### config.mk
export PLATFORM = asap7
export DESIGN_NAME = mac_operand_feeder
export DESIGN_NICKNAME = d
export VERILOG_FILES = /design/src/rtl/mac_operand_feeder.sv
export SDC_FILE = /design/constraint.sdc
export NUM_CORES = 1
export LEC_CHECK = 0
export BUFFER_PORTS_ARGS = -buffer_cell BUFx4_ASAP7_75t_R
export CAP_MARGIN = 15
export CORE_ASPECT_RATIO = 1.4
export CORE_UTILIZATION = 26
export CORNER = BC
export DETAILED_ROUTE_END_ITERATION = 16
export GPL_TIMING_DRIVEN = 0
export SLEW_MARGIN = 25
export SYNTH_ARGS = -nofsm -noshare
export SYNTH_HDL_FRONTEND = slang
export SYNTH_SLANG_ARGS = --single-unit
### constraint.sdc
# times in ps, capacitances in fF
create_clock -name clk -period 309 [get_ports clk]
set_input_delay 15.45 -clock clk [delete_from_list [all_inputs] [get_ports clk]]
set_output_delay 15.45 -clock clk [all_outputs]
set_load 5 [all_outputs]
### src/rtl/mac_operand_feeder.sv
// Sequences one dot product into a signed 8x8 MAC lane: clear, feed N pairs, capture the sum.
// Latency: last pair fire in cycle T -> res_valid_o from T+3 (len=0: cmd fire T -> T+3).
// Backpressure: A/B consumed only together; new commands wait until the result slot is free.
// Optional: define MAC_FEED_STALL_CNT_EN to add stall_cnt_o (bubble cycles during FEED).
module mac_operand_feeder #(
    parameter int LEN_W = 16
) (
    input  logic             clk,
    input  logic             rst,
    input  logic             cmd_valid_i,
    output logic             cmd_ready_o,
    input  logic [LEN_W-1:0] cmd_len_i,
    input  logic             a_valid_i,
    input  logic [7:0]       a_data_i,
    output logic             a_ready_o,
    input  logic             b_valid_i,
    input  logic [7:0]       b_data_i,
    output logic             b_ready_o,
    output logic [7:0]       mac_a_o,
    output logic [7:0]       mac_b_o,
    output logic             mac_clr_o,
    input  logic [31:0]      mac_acc_i,
    output logic             res_valid_o,
    output logic [31:0]      res_data_o,
    input  logic             res_ready_i
`ifdef MAC_FEED_STALL_CNT_EN
    ,
    output logic [15:0]      stall_cnt_o
`endif
);

    typedef enum logic [2:0] {IDLE, CLR, FEED, DRAIN, CAPT} state_t;

    state_t           state, state_nx;
    logic [LEN_W-1:0] len, cnt;
    logic             pair_fire, cmd_fire, res_fire;

    assign pair_fire = (state == FEED) & a_valid_i & b_valid_i;
    assign cmd_fire  = cmd_valid_i & cmd_ready_o;
    assign res_fire  = res_valid_o & res_ready_i;
    assign mac_clr_o = rst | (state == CLR);

    always_comb begin
        state_nx    = state;
        cmd_ready_o = 1'b0;
        a_ready_o   = 1'b0;
        b_ready_o   = 1'b0;
        case (state)
            IDLE: begin
                cmd_ready_o = !rst & (!res_valid_o | res_ready_i);
                if (cmd_fire) state_nx = CLR;
            end
            CLR:  state_nx = (len == '0) ? CAPT : FEED;
            FEED: begin
                // Streams advance in lockstep so A and B never drift apart.
                a_ready_o = !rst & a_valid_i & b_valid_i;
                b_ready_o = !rst & a_valid_i & b_valid_i;
                if (pair_fire && cnt == len - LEN_W'(1)) state_nx = DRAIN;
            end
            DRAIN:   state_nx = CAPT;
            CAPT:    state_nx = IDLE;
            default: state_nx = IDLE;
        endcase
    end

    always_ff @(posedge clk) begin
        if (rst) begin
            state       <= IDLE;
            len         <= '0;
            cnt         <= '0;
            mac_a_o     <= '0;
            mac_b_o     <= '0;
            res_valid_o <= 1'b0;
            res_data_o  <= '0;
        end else begin
            state <= state_nx;
            if (cmd_fire) begin
                len <= cmd_len_i;
                cnt <= '0;
            end else if (pair_fire) begin
                cnt <= cnt + LEN_W'(1);
            end
            // Zero operands outside a fire keep the MAC accumulating nothing in bubbles.
            mac_a_o <= pair_fire ? a_data_i : 8'd0;
            mac_b_o <= pair_fire ? b_data_i : 8'd0;
            if (state == CAPT) begin
                res_data_o  <= mac_acc_i;
                res_valid_o <= 1'b1;
            end else if (res_fire) begin
                res_valid_o <= 1'b0;
            end
        end
    end

`ifdef MAC_FEED_STALL_CNT_EN
    always_ff @(posedge clk) begin
        if (rst || state == CLR)
            stall_cnt_o <= '0;
        else if (state == FEED && !pair_fire && stall_cnt_o != 16'hFFFF)
            stall_cnt_o <= stall_cnt_o + 16'd1;
    end
`endif

endmodule

==> results of run 1 <==
metrics by stage:
stage          utilization (%)  cell area [um2]  total power, mW  std cells
2_1_floorplan                -             53.9            0.573        415
5_1_grt                   40.2             81.3            0.970        802
3_5_place_dp              34.6             70.0            0.626        661
3_3_place_gp              34.6             70.0            0.625        661
6_report                  40.2             81.3            0.943        802
4_1_cts                   39.5             80.1            0.944        785
per-layer routing:
layer	GRT usage [%]	share of wire [%]	vias to the layer above
M4	2.26	8.4	55
M2	11.5	37	2226
M6	0	0	0
M7	0	0	-
M1	-	-	1858
M5	2.33	4.6	0
M3	11.7	50	216
worst reg2reg max path: stages, from the launching register on:
cell	delay, ps
DFFHQNx1	50
INVx1	21
OR5x2	47
OR5x1	46
OR5x1	46
XOR2x2	30
AND2x4	13
final cells by class:
cell class	count	area [um2]	area share (%)
clock inverter	4	0.642	0.789
clock buffer	12	1.59	1.95
inverter	76	3.32	4.09
multi-input combinational	233	24.5	30.1
timing repair buffer	247	21.6	26.5
sequential	84	24.5	30.1
buffer	22	1.60	1.97
tap	124	3.62	4.45
flip-flops by register name, indices dropped and copies added, names as in the netlist:
signal / cells
cnt: 16
len: 16
mac_a_o: 8
mac_b_o: 8
res_data_o: 32
res_valid_o: 1
state: 3
report_power, final:
part	internal, mW	leakage, nW	switching, mW
registers	0.428	13.8	0.0127
logic	0.125	38.0	0.0776
clock network	0.140	1.67	0.159
logic make-up (layout without fill, tap and decap cells):
| family | after synthesis | count (layout) |
|---|---|---|
| AND/OR/NAND/NOR | 135 | 135 |
| XOR/XNOR | 26 | 26 |
| buffers and inverters | 98 | 361 |
| AO/OA/AOI/OAI | 72 | 72 |
| flip-flops | 84 | 84 |
worst paths after layout:
check | startpoint | end | slack [ps] | cells past startpoint
hold / removal | mac_acc_i[5] | res_data_o[5] | 4 | 3
hold reg to reg | cnt[0] | cnt[1] | 50 | 2
setup reg to reg | state[0] | cnt[14] | 50 | 6
setup / recovery | state[0] | b_ready_o | 33 | 6
what timing repair did:
item                      CTS  global route
hold buffers              108            17
setup buffers               0             0
hold endpoints to repair   65            17
cell usage in the layout, fill, tap and decap left out, drive strengths merged, types with 3 or more instances in the layout:
cell	Yosys	routed
AND2	28	28
AND3	13	13
AND4	8	8
AND5	3	3
AO21	20	20
AOI21	3	3
BUF	22	281
DFFHQN	84	84
INV	76	79
NAND2	40	40
NOR2	4	4
OA211	38	38
OAI21	9	9
OR2	5	5
OR3	26	26
OR4	3	3
OR5	3	3
XNOR2	13	13
XOR2	13	13
==> out/results.ini, run 1 <==
[clock_tree]
cts_root_buf = BUFx4
tritoncts = done
clockBufferDepth = 2
clk_latency_ps = 49
cts_num_sinks = 84
cts_buffers = 9
path_clk_slew_ps = 22
cts.htree.levels = 3
ctsResizeCount = 0

[timing]
slew_headroom_pct = 84.3
hold_slack_ps = 3.58
tns_ps = 0
max_freq_mhz = 3630
period_needed_ps = 276
setup_viol = 0
final.period_utilization_pct = 89.2
finalMaxSlewViolations = 0
skew_ps = 4.02
hold_viol_final = 0
rsz0062_at_grt = no
layout_setup_ws_ps = 33.5
tightestPinTransition_ps = 50.1

[routing]
num_vias = 4355
wl_m2_um = 461
dr.first_iter.drc_count = 51
ant_nets = 0
viasPerCell = 5.43
drc = 0
wire_per_inst_um = 1.56
dr.pass1.iters = 4
drt-total-wl_um = 1250
wl_m3_um = 623
wl_m4_um = 105

[die]
dieHeight_um = 19.0
die_area_um2 = 270
io_pins = 123
die_x_um = 14.2
start_util_pct = 26.6
rows = 62
coreArea_um2 = 202

[global_route]
grt_pass1_vias = 4388
grtUsageTotal_pct = 5.71
grt-ovfl-total = 0
grt_pass1_wl_um = 1980
grt_max_degree = 16

[worst_setup_path]
critPathMaxFanout = 11
crit_family = buffers and inverters
crit_path_start_kind = register
cp_cell_sequence = INVx1 > OR4x1 > NOR2x1 > BUFx2 > BUFx2 > BUFx4
cpMostUsedCell = BUFx2
crit_slowest_cell = DFFHQNx1
crit_type = reg2out
path_buf_inv = 4
cp.required_ps = 294
slowest_delay_ps = 50
critPathArrivalTime_ps = 260
end_kind = primary output

[place]
gp_congestion = 0.539
hpwlAfterDp_um = 967
place_worst_setup_slack_ps = 46.3
port_buffers = 122

[final_layout]
syn2layout_area_growth_pct = 50.9
fillers = 952
n_antenna_cell = 0
drive_gt1_share_pct = 56.9
nets = 743

[power]
powerDensity_nw_per_um2 = 11600
p_leak_nw = 53.5
peakVddDrop_mv = 4.08

[synthesis]
synth.most_common_cell = DFFHQNx1
yosys.area_share.xor_xnor_pct = 7.74
yosysSeqAreaShare_pct = 45.4
synth_comb_area_leader = simple AND/OR/NAND/NOR gates
netlist_top_cells_area = DFFHQNx1, OA211x2, NAND2x1
syn-cell-area_um2 = 53.9
async_flop_share_pct = 0
synth.largest_area_cell = DFFHQNx1
synth_fp_nets = 485
synth_fa_ha_area_share_pct = 0
synth_simple_gate_area_share_pct = 23.1
ys_ff_latch = 84
synth_common_cells = DFFHQNx1, INVx1, NAND2x1, OA211x2, AND2x2
synth_top_area_share_pct = 45.4
synth_warnings = 1
synth_compound_area_share_pct = 14.6
ys.flop_type = DFFHQNx1
synth_cell_types = 28
synth_area_per_cell_um2 = 0.130
synth_cells = 415

[outcome]
status = finished clean

[hold_path]
holdCritPathClass = in2reg

[run]
maxCapViolCount = 0

Power figures use the tool's default switching activity.
==> run 2, diff against run 1 <==
- clock period: 309 -> 286 ps (I/O delays scaled with it)
==> out/results.ini, run 2 (same netlist as run 1, synthesis figures left out) <==
[hold_path]
hold_depth = 3
holdCritPathClass = in2reg

[die]
start_util_pct = 26.6
rows = 62
die_x_um = 14.2
io_pins = 123
coreArea_um2 = 202
die_area_um2 = 270
dieHeight_um = 19.0

[routing]
drt-total-wl_um = 1260
ant_nets = 0
dr.pass1.iters = 3
wire_per_inst_um = 1.56
viasPerCell = 5.41
drc = 0
num_vias = 4368
dr.first_iter.drc_count = 70

[worst_setup_path]
rr_worst_depth = 6
critPathArrivalTime_ps = 253
crit_end = b_ready_o
path_buf_inv = 4
r2r_start = state[0]
crit_family = buffers and inverters
cp.required_ps = 272
end_kind = primary output
slowest_delay_ps = 50
startpoint = state[0]
reg2reg_slack_ps = 27
crit_path_start_kind = register
critPathMaxFanout = 11
cp_cell_sequence = INVx1 > OR4x1 > NOR2x2 > BUFx2 > BUFx2 > BUFx4
cp.depth = 6
crit_slowest_cell = DFFHQNx1
cpMostUsedCell = BUFx2
rr_endpoint = cnt[14]
crit_type = reg2out

[clock_tree]
cts_root_buf = BUFx4
cts.htree.levels = 3
cts_num_sinks = 84
cts_buffers = 9
clk_latency_ps = 49
tritoncts = done
clockBufferDepth = 2
path_clk_slew_ps = 21

[power]
clkPwrFrac_pct = 31.6
p_seq_share_pct = 46.7
powerDensity_nw_per_um2 = 12500
peakVddDrop_mv = 4.42
internal-power_uw = 750
p_leak_nw = 53.7
p_sw_share_pct = 26.5
combinationalPowerShare_pct = 21.7
p_sw_uw = 270

[global_route]
grt-ovfl-total = 0
grt_use_m4_pct = 2.26
grt_pass1_wl_um = 2000
use_m3_pct = 11.9
grtUsageTotal_pct = 5.76
grt_use_m2_pct = 11.6
grt_pass1_vias = 4473
grt_max_degree = 16
busiest_layer = M3

[timing]
max_freq_mhz = 3740
slew_headroom_pct = 84.4
final.period_utilization_pct = 93.5
hold_slack_ps = 1.23
finalMaxSlewViolations = 0
setup_viol = 0
skew_ps = 4.03
period_needed_ps = 267
tightestPinTransition_ps = 49.9
hold_viol_final = 0
rsz0062_at_grt = no
tns_ps = 0

[outcome]
status = finished clean

[place]
port_buffers = 122
placed_area_um2 = 70.0
gp_congestion = 0.539
hpwlAfterDp_um = 967

[final_layout]
syn2layout_area_growth_pct = 51.6
layout_common_cells = BUFx2, BUFx4, DFFHQNx1
nets = 748
fillers = 949
drive_gt1_share_pct = 57.4
reg_top3 = res_data_o x32, cnt x16, len x16
regMostFlops = res_data_o
largest_reg_flops = 32
design_area_um2 = 81.7
final_common_cell = BUFx2
n_antenna_cell = 0

[run]
maxCapViolCount = 0

==> run 2: how the worst min path moves through the flow <==
stage,startpoint,to,slack [ps]
2_1_floorplan,a_data_i[0],mac_a_o[0],17
3_3_place_gp,b_data_i[5],mac_b_o[5],35
3_5_place_dp,b_data_i[1],mac_b_o[1],35
4_1_cts,mac_acc_i[11],res_data_o[11],0.003
5_1_grt,rst,mac_a_o[6],0.4
6_report,rst,mac_b_o[0],1
==> run 2: worst reg2reg max path, stage by stage, from the launching register on <==
cell and delay [ps]:
DFFHQNx1 50, INVx1 21, OR5x2 47, OR5x1 46, OR5x1 46, XOR2x2 30
AND2x4 13
==> run 2: power groups by stage <==
stage / Combinational, mW / Sequential [mW] / Clock [mW]
after floorplan: 0.126 / 0.492 / 0
after global placement: 0.181 / 0.494 / 0
after detailed placement: 0.182 / 0.494 / 0
after CTS: 0.218 / 0.476 / 0.329
after global routing: 0.230 / 0.477 / 0.343
final: 0.221 / 0.476 / 0.323
==> run 2: what timing repair did <==
action / CTS / global route
setup buffers: 0 / 0
hold buffers: 120 / 10
endpoints found under the hold margin: 65 / 10
setup endpoints to repair: 0 / 1
gates resized for setup: 0 / 1
==> run 2: metal layers <==
metal / vias up / routed length [um]
M1: 1868 / -
M2: 2234 / 461
M3: 209 / 631
M4: 57 / 108
M5: 0 / 57
M6: 0 / 0
M7: - / 0
==> run 2: area by class of cell <==
cell class	count	area [um2]	area share, %
Buffer	22	1.60	1.96
Timing Repair Buffer	252	21.9	26.8
Inverter	76	3.32	4.07
Clock buffer	12	1.59	1.94
Multi-Input combinational cell	233	24.5	30.0
Tap cell	124	3.62	4.42
Clock inverter	4	0.642	0.785
Sequential cell	84	24.5	30.0
==> run 2: metrics by stage <==
stage	util, %	setup WS [ps]	power [mW]	std cells
floorplan	-	34.7	0.619	415
global placement	34.6	25.1	0.675	661
global route	40.4	4.68	1.05	807
detailed placement	34.6	23.3	0.677	661
CTS	40.0	8.04	1.02	797
finish	40.4	18.6	1.02	807
==> run 3, diff against run 2 <==
- ABC_AREA: default -> 1
==> out/results.ini, run 3 <==
[worst_setup_path]
path_buf_inv = 4
crit_slowest_cell = DFFHQNx1
crit_path_start_kind = register
cp_cell_sequence = INVx2 > NAND2x2 > NOR2x2 > BUFx2 > AND2x2 > BUFx2 > BUFx4
crit_family = buffers and inverters
critPathMaxFanout = 10
cp.required_ps = 272
slowest_delay_ps = 55
startpoint = state[1]
crit_end = b_ready_o
r2r_start = state[0]
end_kind = primary output
rr_endpoint = cnt[12]
critPathArrivalTime_ps = 241
rr_worst_depth = 9
cp.depth = 7
cpMostUsedCell = BUFx2
reg2reg_slack_ps = 50
crit_type = reg2out

[clock_tree]
cts_num_sinks = 84
path_clk_slew_ps = 20
cts_buffers = 9
clockBufferDepth = 2
clk_latency_ps = 50
cts.htree.levels = 3
tritoncts = done
cts_root_buf = BUFx4
ctsResizeCount = 0

[run]
maxCapViolCount = 0

[power]
total_power_mw = 1.42
p_leak_nw = 56.1
peakVddDrop_mv = 3.77
powerDensity_nw_per_um2 = 16300

[synthesis]
netlist_top_cells_area = DFFHQNx1, NAND2x1, INVx1
synth_compound_area_share_pct = 14.1
synth_simple_gate_area_share_pct = 29.0
synth_comb_area_leader = simple AND/OR/NAND/NOR gates
async_flop_share_pct = 0
ys.flop_type = DFFHQNx1
synth_top_area_share_pct = 39.8
synth.most_common_cell = INVx1
syn-cell-area_um2 = 61.5
ys_ff_latch = 84
synth_cells = 505
synth_fa_ha_area_share_pct = 0
yosysSeqAreaShare_pct = 39.8
synth.largest_area_cell = DFFHQNx1
synth_area_per_cell_um2 = 0.122
synth_cell_types = 28
synth_common_cells = INVx1, DFFHQNx1, NAND2x1, OA211x2, AND3x1
synth_fp_nets = 575
synth_warnings = 1
yosys.area_share.xor_xnor_pct = 5.21

[timing]
tns_ps = 0
layout_setup_ws_ps = 30.5
rsz0062_at_grt = no
period_needed_ps = 255
tightestPinTransition_ps = 54.8
slew_headroom_pct = 82.9
setup_viol = 0
skew_ps = 4.07
hold_viol_final = 0
finalMaxSlewViolations = 0
final.period_utilization_pct = 89.3
max_freq_mhz = 3910

[die]
dieHeight_um = 20.2
rows = 67
io_pins = 123
die_area_um2 = 303
die_x_um = 15.0
coreArea_um2 = 234
start_util_pct = 26.2

[routing]
ant_nets = 0
drt-total-wl_um = 1350
wire_per_inst_um = 1.53
dr.pass1.iters = 4
dr.first_iter.drc_count = 82
num_vias = 4753
viasPerCell = 5.40
drc = 0

[final_layout]
fillers = 1131
reg_top3 = res_data_o x32, cnt x16, len x16
syn2layout_area_growth_pct = 41.7
final_common_cell = BUFx4
largest_reg_flops = 32
drive_gt1_share_pct = 46.0
design_area_um2 = 87.2
nets = 811
layout_common_cells = BUFx4, INVx1, BUFx2
regMostFlops = res_data_o
n_antenna_cell = 0

[global_route]
grt_pass1_vias = 4661
grtUsageTotal_pct = 5.67
grt-ovfl-total = 0
grt_pass1_wl_um = 2190
grt_max_degree = 15

[place]
port_buffers = 122
gp_congestion = 0.545
place_worst_setup_slack_ps = 49.8
hpwlAfterDp_um = 1040
placed_area_um2 = 77.9

[outcome]
status = finished clean

[hold_path]
holdCritPathClass = in2reg

## run 3: cell types whose count changed after synthesis, moves of 7 or more
cell / change
INVx1: +49
NAND2x1: +37
NOR2x1: +25
OR3x1: -25
AND2x2: -23
AND3x1: +18
AO21x1: -16
AO32x1: +16
XNOR2x2: -11
NAND3x1: +7
## run 3: how the worst min path moves through the flow
stage | from | to | slack [ps] | cells past startpoint
2_1_floorplan | a_data_i[0] | mac_a_o[0] | 15 | 1
3_3_place_gp | b_data_i[6] | mac_b_o[6] | 33 | 2
3_5_place_dp | a_data_i[1] | mac_a_o[1] | 33 | 2
4_1_cts | mac_acc_i[15] | res_data_o[15] | 0.02 | 4
5_1_grt | a_data_i[4] | mac_a_o[4] | 0.07 | 4
6_report | mac_acc_i[24] | res_data_o[24] | 3 | 4
## run 3: per-layer routing
metal	vias to the layer above	wire length (um)	GRT usage (%)
M1	2032	-	-
M4	65	90	1.95
M6	0	0	0
M7	-	0	0
M3	192	665	11.5
M2	2464	525	11.8
M5	0	68	2.36
## run 3: metrics by stage
| step | util (%) | hold WS (ps) | instances |
|---|---|---|---|
| floorplan | - | 14.9 | 505 |
| global placement | 33.2 | 32.6 | 761 |
| detailed placement | 33.2 | 32.7 | 761 |
| CTS | 36.9 | 0.0165 | 870 |
| global route | 37.2 | 0.0734 | 880 |
| finish | 37.2 | 2.53 | 880 |
## run 3: worst reg2reg max path, stage by stage, from the launching register on
cell      delay [ps]
DFFHQNx1          46
AND2x4            22
NAND2x1           14
NOR3x1            29
AND2x2            28
NOR2x1             9
BUFx2             24
BUFx2             29
OAI21x1           18
NOR2x2             8
## run 3: what timing repair did
| item | in CTS | in global routing |
|---|---|---|
| setup buffers | 0 | 0 |
| hold endpoints to repair | 56 | 10 |
| hold buffers | 93 | 10 |
## run 3: area by class of cell
type                       count  area [um2]  share of cell area (%)
buffer                        23        1.69                    1.94
clock buffer                  11        1.39                    1.59
clock inverter                 5       0.394                   0.452
inverter                     127        5.58                    6.41
multi-input combinational    271        29.8                    34.1
sequential                    84        24.5                    28.1
tap                          134        3.91                    4.48
timing repair buffer         225        20.0                    22.9
## run 3: logic make-up after synthesis
group	count (synthesis)
and+or+nand+nor	175
buffers and inverters	150
xor gates and xnor gates	20
DFF	84
AOI/OAI and AO/OA	76
## run 3: where the power goes
part           switching [mW]  internal [mW]
sequential             0.0367          0.512
combinational           0.293          0.281
clock                   0.166          0.132
total                   0.495          0.925
